`src/rtl/telemetry_frame_tx.sv`:
```
// Pops one FIFO record per frame and streams sync, sequence, payload and check bytes to uart_tx.
// Build option: define TELEM_CRC8_EN for a CRC-8 (poly 0x07) check byte instead of the XOR check byte.
module telemetry_frame_tx #(
    parameter int          PAYLOAD_WIDTH = 192,
    parameter logic [7:0]  SYNC_BYTE0    = 8'hA5,
    parameter logic [7:0]  SYNC_BYTE1    = 8'h5A
) (
    input  logic                     clk,
    input  logic                     reset,
    input  logic                     fsm_en,
    input  logic [PAYLOAD_WIDTH-1:0] fifo_rd_data,
    input  logic                     fifo_empty,
    output logic                     fifo_rd_en,
    output logic                     uart_start_tx,
    output logic [7:0]               uart_tx_din,
    input  logic                     uart_tx_done,
    output logic                     frame_busy,
    output logic                     frame_done,
    output logic [7:0]               seq_num
);

    localparam int         NBYTES   = PAYLOAD_WIDTH / 8 + 4;
    localparam logic [5:0] LAST_IDX = 6'(NBYTES - 1);

    typedef enum logic [1:0] {
        IDLE  = 2'd0,
        LOAD  = 2'd1,
        START = 2'd2,
        WAIT  = 2'd3
    } state_t;

    state_t                   state_r, state_s;
    logic [PAYLOAD_WIDTH-1:0] shift_r, shift_s;
    logic [7:0]               check_r, check_s;
    logic [5:0]               idx_r, idx_s;
    logic [7:0]               din_r, din_s;
    logic [7:0]               seq_r, seq_s;
    logic                     rd_en_s;
    logic                     start_s;
    logic                     done_s;

    // Folds one covered byte (sequence number or payload) into the running check value.
    function automatic logic [7:0] check_update(input logic [7:0] acc, input logic [7:0] data);
        logic [7:0] crc;
`ifdef TELEM_CRC8_EN
        crc = acc ^ data;
        for (int b = 0; b < 8; b++) begin
            if (crc[7]) begin
                crc = {crc[6:0], 1'b0} ^ 8'h07;
            end else begin
                crc = {crc[6:0], 1'b0};
            end
        end
`else
        crc = acc ^ data;
`endif
        return crc;
    endfunction

    // Next-state, datapath and strobe decode for the frame sequencer.
    always_comb begin
        state_s = state_r;
        shift_s = shift_r;
        check_s = check_r;
        idx_s   = idx_r;
        din_s   = din_r;
        seq_s   = seq_r;
        rd_en_s = 1'b0;
        start_s = 1'b0;
        done_s  = 1'b0;
        case (state_r)
            IDLE: begin
                if (fsm_en && !fifo_empty) begin
                    rd_en_s = 1'b1;
                    shift_s = fifo_rd_data;
                    check_s = 8'h00;
                    idx_s   = 6'd0;
                    state_s = LOAD;
                end else begin
                    state_s = IDLE;
                end
            end
            LOAD: begin
                state_s = START;
                if (idx_r == 6'd0) begin
                    din_s = SYNC_BYTE0;
                end else if (idx_r == 6'd1) begin
                    din_s = SYNC_BYTE1;
                end else if (idx_r == 6'd2) begin
                    din_s   = seq_r;
                    check_s = check_update(check_r, seq_r);
                end else if (idx_r == LAST_IDX) begin
                    din_s = check_r;
                end else begin
                    // Payload leaves MSB byte first; the register shifts up behind it.
                    din_s   = shift_r[PAYLOAD_WIDTH-1 -: 8];
                    check_s = check_update(check_r, shift_r[PAYLOAD_WIDTH-1 -: 8]);
                    shift_s = shift_r << 8;
                end
            end
            START: begin
                start_s = 1'b1;
                state_s = WAIT;
            end
            WAIT: begin
                if (uart_tx_done) begin
                    if (idx_r < LAST_IDX) begin
                        idx_s   = idx_r + 6'd1;
                        state_s = LOAD;
                    end else begin
                        done_s  = 1'b1;
                        seq_s   = seq_r + 8'd1;
                        state_s = IDLE;
                    end
                end else begin
                    state_s = WAIT;
                end
            end
            default: begin
                state_s = IDLE;
            end
        endcase
    end

    // State and datapath registers; reset abandons any frame in flight.
    always_ff @(posedge clk) begin
        if (reset) begin
            state_r <= IDLE;
            shift_r <= '0;
            check_r <= 8'h00;
            idx_r   <= 6'd0;
            din_r   <= 8'h00;
            seq_r   <= 8'h00;
        end else begin
            state_r <= state_s;
            shift_r <= shift_s;
            check_r <= check_s;
            idx_r   <= idx_s;
            din_r   <= din_s;
            seq_r   <= seq_s;
        end
    end

    assign fifo_rd_en    = rd_en_s;
    assign uart_start_tx = start_s;
    assign uart_tx_din   = din_r;
    assign frame_busy    = (state_r != IDLE);
    assign frame_done    = done_s;
    assign seq_num       = seq_r;

endmodule

```
`config.mk`:
```
export PLATFORM = ihp-sg13g2
export DESIGN_NAME = telemetry_frame_tx
export DESIGN_NICKNAME = d
export VERILOG_FILES = /design/src/rtl/telemetry_frame_tx.sv
export SDC_FILE = /design/constraint.sdc
export NUM_CORES = 1
export LEC_CHECK = 0
export BUFFER_PORTS_ARGS = -buffer_cell sg13g2_buf_2
export CAP_MARGIN = 20
export CORE_MARGIN = 20
export CORE_UTILIZATION = 58
export DETAILED_ROUTE_END_ITERATION = 8
export MAX_ROUTING_LAYER = Metal4
export PLACE_DENSITY = 0.84
export RECOVER_POWER = 50
export SLEW_MARGIN = 20
export SYNTH_ARGS = -nofsm -noshare
export SYNTH_HDL_FRONTEND = slang
export SYNTH_SLANG_ARGS = --single-unit
```
`constraint.sdc`:
```
create_clock -name clk -period 1.5 [get_ports clk]
set_input_delay 0.15 -clock clk [delete_from_list [all_inputs] [get_ports clk]]
set_output_delay 0.15 -clock clk [all_outputs]
set_load 0.02 [all_outputs]
```
==> results.ini, run 1 <==
[route]
wl_per_cell_um=24.9
finalWirelength_mm=51.8
drtAntennaViolNets=0
dr.pass1.iters=5
wl_metal4_mm=2.29
initialDrtViolationCount=825
routedLengthmetal2_mm=27.3
vias=11699
remaining_drc_errors=0
vias_per_cell=5.62
wl_metal3_mm=22.2

[sta]
hold_ws_ns=0.0987
worst_pin_slew_ns=0.330
setup_ws_ns=0.0602
setup-violations-final=0
finalCritPeriodShare_pct=96.0
clock.fmax_mhz=695
finalHoldViolCount=0
slew_headroom_pct=86.8
drv_fanout=0
min_period_ns=1.44
skew_ns=0.00609
drv_slew=0

[clock_network]
cts.sink_count=224
cts.clk_slew.worst_paths_ns=0.03
cts_root_buf=buf_8
htreeDepth=2
cts.path.max_buffers=3
hold_buffers=0
cts_buffers=33
tritoncts=built
clk-insertion-delay-late_ns=0.30

[synth]
synth_top_area_share_pct=45.4
synth_ff_type=dfrbpq_1
synthCells=1528
synth_seq_cells=224
yosysUniqueCellTypes=28
yosysSeqAreaShare_pct=45.4
yosys.cell_count.top_type=nand2_1
synthTopCellsByArea=dfrbpq_1 (45%), mux2_1 (15%), nand2_1 (12%)
syn_area_um2=24200
yosys-top-cells-count=nand2_1 (384), dfrbpq_1 (224), a21oi_1 (198), nor2b_1 (198), mux2_1 (196)
yosysWarnings=1
synth_area_per_cell_um2=15.8
yosysTopAreaCell=dfrbpq_1

[power]
p_sw_w=0.00256
power_leakage_nw=882
swShare_pct=17.4
ir_drop_mv=9.32
seqPwrFrac_pct=58.1
internal-power_w=0.0122
power_density_nw_per_um2=496
combPwrFrac_pct=10.7
clkPwrFrac_pct=31.2

[hold_path]
hold_path.class=in -> reg
holdPathStages=3

[critical_path]
cp-start-kind=flip-flop
reg2regPathDepth=8
criticalPathCategory=reg -> reg
arrival_ns=1.62
path_max_fanout=8
r2r_slack_ns=0.06
worstPathRequired_ns=1.68
endpoint_kind=flip-flop

[die]
die_y_um=244
die_w_um=244
rows=53
dieArea_um2=59600
start_util_pct=59.3
core_um2=40800
tap_cells=0
io_pins=217

[status]
status=finished clean

[global_route]
overflow=0
grt_start_max_net_pins=9
grt_pass1_vias=12047
grt_pass1_wl_mm=79.9
grt_usage_pct=15.7
antenna_found_initial=0

[cells_and_area]
antennaDiodeCount=0
fillers=1796
final_area_um2=29800
synthToLayoutAreaGrowth_pct=23.2
ff_latch_area_um2=11000
final_core_util_pct=73.0
layout.nets=2282
layout.cells.non_filler=2083
multi_input_area_um2=11800
layout-drive-gt1-share_pct=14.4

[placement]
dp_cells=2048
pre_cts_ws_ns=-0.0601
hpwl_mm=42.2
port-buffer-count=216
dpl_cell_area_um2=28300
place.gp.congestion=0.689

[job]
cap_violations=0

-- critical path, stage by stage, from the launching register on --
cell,delay [ns]
dfrbpq_2,0.21
and4_1,0.19
a221oi_1,0.10
o21ai_1,0.12
buf_2,0.12
buf_4,0.12
buf_4,0.12
buf_2,0.15
mux2_1,0.18
-- metrics by stage --
| stage | setup TNS, ns | power [W] |
|---|---|---|
| detailed placement | -1.00 | 0.0102 |
| floorplan | 0 | 0.00964 |
| CTS | 0 | 0.0147 |
| global route | -0.0520 | 0.0151 |
| finish | 0 | 0.0148 |
| global placement | -0.0669 | 0.0101 |
-- placed cells by master (no fill, tap or decap), types with 13 or more instances in the layout --
cell,n
and3_1,13
nand3_1,34
nor3_1,13
nor2_1,18
o21ai_1,29
buf_1,180
buf_8,20
nor2b_1,197
tiehi,224
dfrbpq_1,221
buf_4,14
buf_2,230
a21o_1,19
a21oi_1,197
buf_16,28
mux2_1,196
nand2_1,384
-- area by class of cell --
class	count	area share, %
Multi-Input combinational cell	1151	39.5
Sequential cell	224	36.9
Timing Repair Buffer	439	13.3
Tie cell	224	5.46
Clock buffer	33	4.66
Inverter	12	0.219
-- layer usage --
| metal | vias to the layer above | share of wire [%] | GRT usage, % |
|---|---|---|---|
| Metal3 | 358 | 43 | 17.4 |
| Metal1 | 6175 | - | - |
| Metal4 | 0 | 4.4 | 0.562 |
| Metal2 | 5166 | 53 | 28.7 |
| Metal5 | - | 0 | - |
-- flip-flops by register name, summed over array words and instances, names as in the netlist --
name,count
check_r,8
state_r,2
seq_num,8
idx_r,6
shift_r,192
uart_tx_din,8
-- timing repair --
action,in CTS,in global routing
resized for setup,10,23
pin swaps,1,3
setup buffers,1,1
endpoints found under the setup margin,62,147
-- power groups by stage --
stage	combinational, W	clock (W)	sequential (W)
floorplan	0.00104	0	0.00860
global placement	0.00148	0	0.00863
detailed placement	0.00153	0	0.00864
CTS	0.00155	0.00463	0.00858
global route	0.00172	0.00480	0.00859
finish	0.00157	0.00461	0.00858
-- kinds of logic (layout without fill, tap and decap cells) --
logic type / count (synthesis) / count (layout) / synth area share [%]
AO/OA/AOI/OAI: 256 / 256 / 10.1
other: 1 / 224 / 0.0300
flip-flops: 224 / 224 / 45.4
buffers and inverters: 152 / 484 / 5.90
multiplexers: 196 / 196 / 14.7
AND/OR/NAND/NOR: 699 / 699 / 23.8
-- path summary, 6_finish.rpt --
check | endpoint | startpoint
min | shift_r[6]$_SDFFE_PP0P_ | fifo_rd_data[6]
min reg2reg | idx_r[5]$_SDFFE_PP0P_ | idx_r[5]$_SDFFE_PP0P_
max reg2reg | shift_r[135]$_SDFFE_PP0P_ | idx_r[4]$_SDFFE_PP0P_
max | shift_r[135]$_SDFFE_PP0P_ | idx_r[4]$_SDFFE_PP0P_
Note: power is estimated with default switching activity, not from simulation.
==> run 2: changes to the inputs <==
--- a/config.mk
+++ b/config.mk
@@ -11,7 +11,7 @@
 export CORE_UTILIZATION = 58
 export DETAILED_ROUTE_END_ITERATION = 8
 export MAX_ROUTING_LAYER = Metal4
-export PLACE_DENSITY = 0.84
+export PLACE_DENSITY = 0.86
 export RECOVER_POWER = 50
 export SLEW_MARGIN = 20
 export SYNTH_ARGS = -nofsm -noshare
==> results.ini, run 2 (synthesized netlist as in run 1, its figures left out) <==
[placement]
place.gp.congestion=0.687
dp_cells=2052
port-buffer-count=216
hpwl_mm=42.7

[global_route]
grt_usage_pct=15.9
grt_pass1_vias=12160
antenna_found_initial=0
grt_start_max_net_pins=9
overflow=0
grt_pass1_wl_mm=80.9

[die]
dieArea_um2=59600
rows=53
io_pins=217
core_um2=40800
die_y_um=244
tap_cells=0
die_w_um=244
start_util_pct=59.3

[route]
vias_per_cell=5.60
finalWirelength_mm=52.5
remaining_drc_errors=0
vias=11673
dr.pass1.iters=4
wl_per_cell_um=25.2
initialDrtViolationCount=787
drtAntennaViolNets=0

[power]
power_leakage_nw=883
power_density_nw_per_um2=497
total_power_w=0.0148
ir_drop_mv=12.0

[sta]
finalHoldViolCount=0
setup-violations-final=0
finalCritPeriodShare_pct=95.0
fin_tns_setup_ns=0
worst_pin_slew_ns=0.273
clock.fmax_mhz=702
min_period_ns=1.42
drv_slew=0
slew_headroom_pct=89.1
skew_ns=0.0104
drv_fanout=0

[cells_and_area]
layout.nets=2284
mostFrequentLayoutCell=nand2_1
largest_register_ffs=192
antennaDiodeCount=0
synthToLayoutAreaGrowth_pct=23.1
fillers=1823
layout-drive-gt1-share_pct=14.4
mostFrequentLayoutCells=nand2_1 (384), buf_2 (237), tiehi (224), dfrbpq_1 (223)
layout.cells.non_filler=2085
regMostFlops=shift_r

[critical_path]
path_max_fanout=8
criticalPathCategory=reg -> reg
cp-start-kind=flip-flop
worstPathRequired_ns=1.68
endpoint_kind=flip-flop
arrival_ns=1.61

[clock_network]
cts.clk_slew.worst_paths_ns=0.03
htreeDepth=2
clk-insertion-delay-late_ns=0.30
cts.sink_count=224
cts.path.max_buffers=3
cts_buffers=33
tritoncts=built
cts_root_buf=buf_8
cts_setup_buffers=0

[status]
status=finished clean

[job]
cap_violations=0

[hold_path]
hold_path.class=in -> reg

run 2: path summary, 6_finish.rpt:
| check | start | endpoint | slack, ns | depth (start not counted) |
|---|---|---|---|---|
| worst max-delay path | idx_r[1]$_SDFFE_PP0P_ | shift_r[68]$_SDFFE_PP0P_ | 0.08 | 7 |
| worst min-delay path | fifo_rd_data[3] | shift_r[3]$_SDFFE_PP0P_ | 0.10 | 3 |
| worst max register to register | idx_r[1]$_SDFFE_PP0P_ | shift_r[68]$_SDFFE_PP0P_ | 0.08 | 7 |
| worst min register to register | idx_r[4]$_SDFFE_PP0P_ | idx_r[4]$_SDFFE_PP0P_ | 0.33 | 2 |
run 2: power by group:
part           total (W)  switching, W  internal, W
Combinational    0.00157      0.000802     0.000772
Sequential       0.00858      0.000108      0.00847
Clock            0.00462       0.00167      0.00294
Total             0.0148       0.00258       0.0122
run 2: final cells by class:
cell class | instances | area (um^2) | share of cell area, %
inverters | 12 | 65.3 | 0.220
multi-input cells | 1151 | 11800 | 39.5
clock buffers | 33 | 1390 | 4.67
repair buffers | 441 | 3930 | 13.2
tie cells | 224 | 1630 | 5.47
flip-flops and latches | 224 | 11000 | 36.9
run 2: routing by layer:
metal   global-route usage, %  wire length, um  vias to the layer above
Metal1                      -                -                     6174
Metal5                      -                0                        -
Metal4                  0.547             1900                        0
Metal2                   28.6            27800                     5179
Metal3                   17.9            22800                      320
run 2: through the flow:
stage                     hold WS, ns  instance area, um^2  setup WS (ns)  utilization, %
after floorplan                 0.312                25800          0.181               -
after global placement          0.336                28300         0.0457            69.4
after detailed placement        0.347                28300         0.0218            69.4
after CTS                      0.0840                29700        0.00516            72.8
after global routing           0.0888                29700       -0.00503            73.0
final                           0.102                29700         0.0755            73.0
run 2: worst max-delay path, stage by stage (launching register included):
cell and delay (ns):
dfrbpq_1 0.23, and4_1 0.19, a221oi_1 0.10, o21ai_1 0.17, buf_8 0.14, buf_2 0.14, buf_4 0.16, mux2_1 0.17
run 2: what timing repair did:
item / CTS / global route
hold buffers: 0 / 0
gates resized for setup: 0 / 31
setup endpoints to repair: 0 / 140
==> run 3: changes to the inputs <==
--- a/config.mk
+++ b/config.mk
@@ -6,13 +6,13 @@
 export NUM_CORES = 1
 export LEC_CHECK = 0
 export BUFFER_PORTS_ARGS = -buffer_cell sg13g2_buf_2
-export CAP_MARGIN = 20
 export CORE_MARGIN = 20
 export CORE_UTILIZATION = 58
 export DETAILED_ROUTE_END_ITERATION = 8
 export MAX_ROUTING_LAYER = Metal4
 export PLACE_DENSITY = 0.86
 export RECOVER_POWER = 50
+export REMOVE_ABC_BUFFERS = 1
 export SLEW_MARGIN = 20
 export SYNTH_ARGS = -nofsm -noshare
 export SYNTH_HDL_FRONTEND = slang
==> results.ini, run 3 (synthesized netlist as in run 1, its figures left out) <==
[critical_path]
r2r-end=shift_r[102]$_SDFFE_PP0P_
path_max_fanout=7
cp-start-kind=flip-flop
r2r_start=idx_r[3]$_SDFFE_PP0P_
reg2regPathDepth=7
arrival_ns=1.64
criticalPathCategory=reg -> reg
r2r_slack_ns=0.05
worstPathRequired_ns=1.69
endpoint_kind=flip-flop

[route]
top_layer=Metal4
wl_per_cell_um=23.6
wl_metal3_mm=20.9
routedLengthmetal2_mm=27.2
vias_per_cell=5.54
remaining_drc_errors=0
drtAntennaViolNets=0
wl_metal4_mm=1.37
finalWirelength_mm=49.5
initialDrtViolationCount=779
vias=11596
dr.pass1.iters=4

[job]
cap_violations=0

[clock_network]
cts_buffers=33
cts.clk_slew.worst_paths_ns=0.03
cts.path.max_buffers=3
tritoncts=built
clk-insertion-delay-late_ns=0.31
cts_root_buf=buf_8
hold_buffers=0
htreeDepth=2
cts.sink_count=224

[sta]
clock.fmax_mhz=690
setup-violations-final=0
min_period_ns=1.45
finalCritPeriodShare_pct=96.6
drv_fanout=0
hold_ws_ns=0.0753
drv_slew=0
slew_headroom_pct=86.9
fin_tns_setup_ns=0
finalHoldViolCount=0
setup_ws_ns=0.0511
worst_pin_slew_ns=0.328
skew_ns=0.0102

[power]
ir_drop_mv=21.2
power_leakage_nw=865
power_density_nw_per_um2=493

[placement]
hpwl_mm=39.3
dp_cells=2050
pre_cts_ws_ns=-0.0919
place.gp.congestion=0.692
port-buffer-count=216

[cells_and_area]
mostFrequentLayoutCells=nand2_1 (383), buf_2 (239), tiehi (224), dfrbpq_1 (220), nor2b_1 (198)
layout.cells.non_filler=2092
layout.nets=2291
antennaDiodeCount=0
mostFrequentLayoutCell=nand2_1
final_core_util_pct=73.4
largest_register_ffs=192
regMostFlops=shift_r
layout-drive-gt1-share_pct=14.8
synthToLayoutAreaGrowth_pct=23.8

[global_route]
grt_pass1_vias=11964
grt_usage_pct=14.9
overflow=0
antenna_found_initial=0
grt_start_max_net_pins=9
grt_pass1_wl_mm=77.3

[hold_path]
worst_hold_path.endpoint=shift_r[2]$_SDFFE_PP0P_
holdCritStartpoint=fifo_rd_data[2]
holdPathStages=3
hold_path.class=in -> reg

[die]
io_pins=217
tap_cells=0
dieArea_um2=59600
start_util_pct=59.3
core_um2=40800
die_y_um=244
rows=53
die_w_um=244

[status]
status=finished clean

-- run 3: layer usage --
| metal | vias to the layer above | global-route usage (%) |
|---|---|---|
| Metal1 | 6182 | - |
| Metal3 | 310 | 16.4 |
| Metal4 | 0 | 0 |
| Metal2 | 5104 | 27.8 |
| Metal5 | - | - |
-- run 3: through the flow --
stage / total power, W / instance area (um^2)
after floorplan: 0.0102 / 24400
after global placement: 0.0101 / 28200
after detailed placement: 0.0101 / 28200
after CTS: 0.0147 / 29600
after global routing: 0.0152 / 29900
final: 0.0148 / 29900
-- run 3: worst max path at each step --
| stage | startpoint | end | slack [ns] | cells after the start |
|---|---|---|---|---|
| final | idx_r[3]$_SDFFE_PP0P_ | shift_r[102]$_SDFFE_PP0P_ | 0.05 | 7 |
| after global placement | idx_r[5]$_SDFFE_PP0P_ | shift_r[79]$_SDFFE_PP0P_ | -0.02 | 7 |
| after floorplan | state_r[1]$_SDFF_PP0_ | shift_r[0]$_SDFFE_PP0P_ | -8.67 | 4 |
| after CTS | idx_r[3]$_SDFFE_PP0P_ | shift_r[73]$_SDFFE_PP0P_ | 0.005 | 8 |
| after detailed placement | idx_r[3]$_SDFFE_PP0P_ | shift_r[55]$_SDFFE_PP0P_ | -0.09 | 7 |
| after global routing | idx_r[5]$_SDFFE_PP0P_ | shift_r[102]$_SDFFE_PP0P_ | -0.05 | 7 |
-- run 3: final cells by class --
class / instances / area [um^2]
Clock buffer: 33 / 1390
Sequential cell: 224 / 11000
Multi-Input combinational cell: 1151 / 11800
Timing Repair Buffer: 448 / 4100
Tie cell: 224 / 1630
Fill cell: 1843 / 10900
Inverter: 12 / 65.3
-- run 3: repair_timing --
action                                  CTS  global route
pin swaps                                 3             5
setup buffers                             4             6
resized for setup                         8            56
endpoints found under the setup margin  118           186
endpoints found under the hold margin     0             0
-- run 3: worst max-delay path, stage by stage, from the launching register on --
cell,delay [ns]
dfrbpq_2,0.21
nor4_2,0.21
a221oi_1,0.15
o21ai_1,0.17
buf_2,0.12
buf_8,0.09
buf_1,0.17
mux2_1,0.21
-- run 3: power breakdown --
group          switching [W]  internal (W)  total (W)
logic               0.000784      0.000791    0.00158
clock network        0.00168       0.00294    0.00462
registers          0.0000976       0.00847    0.00857
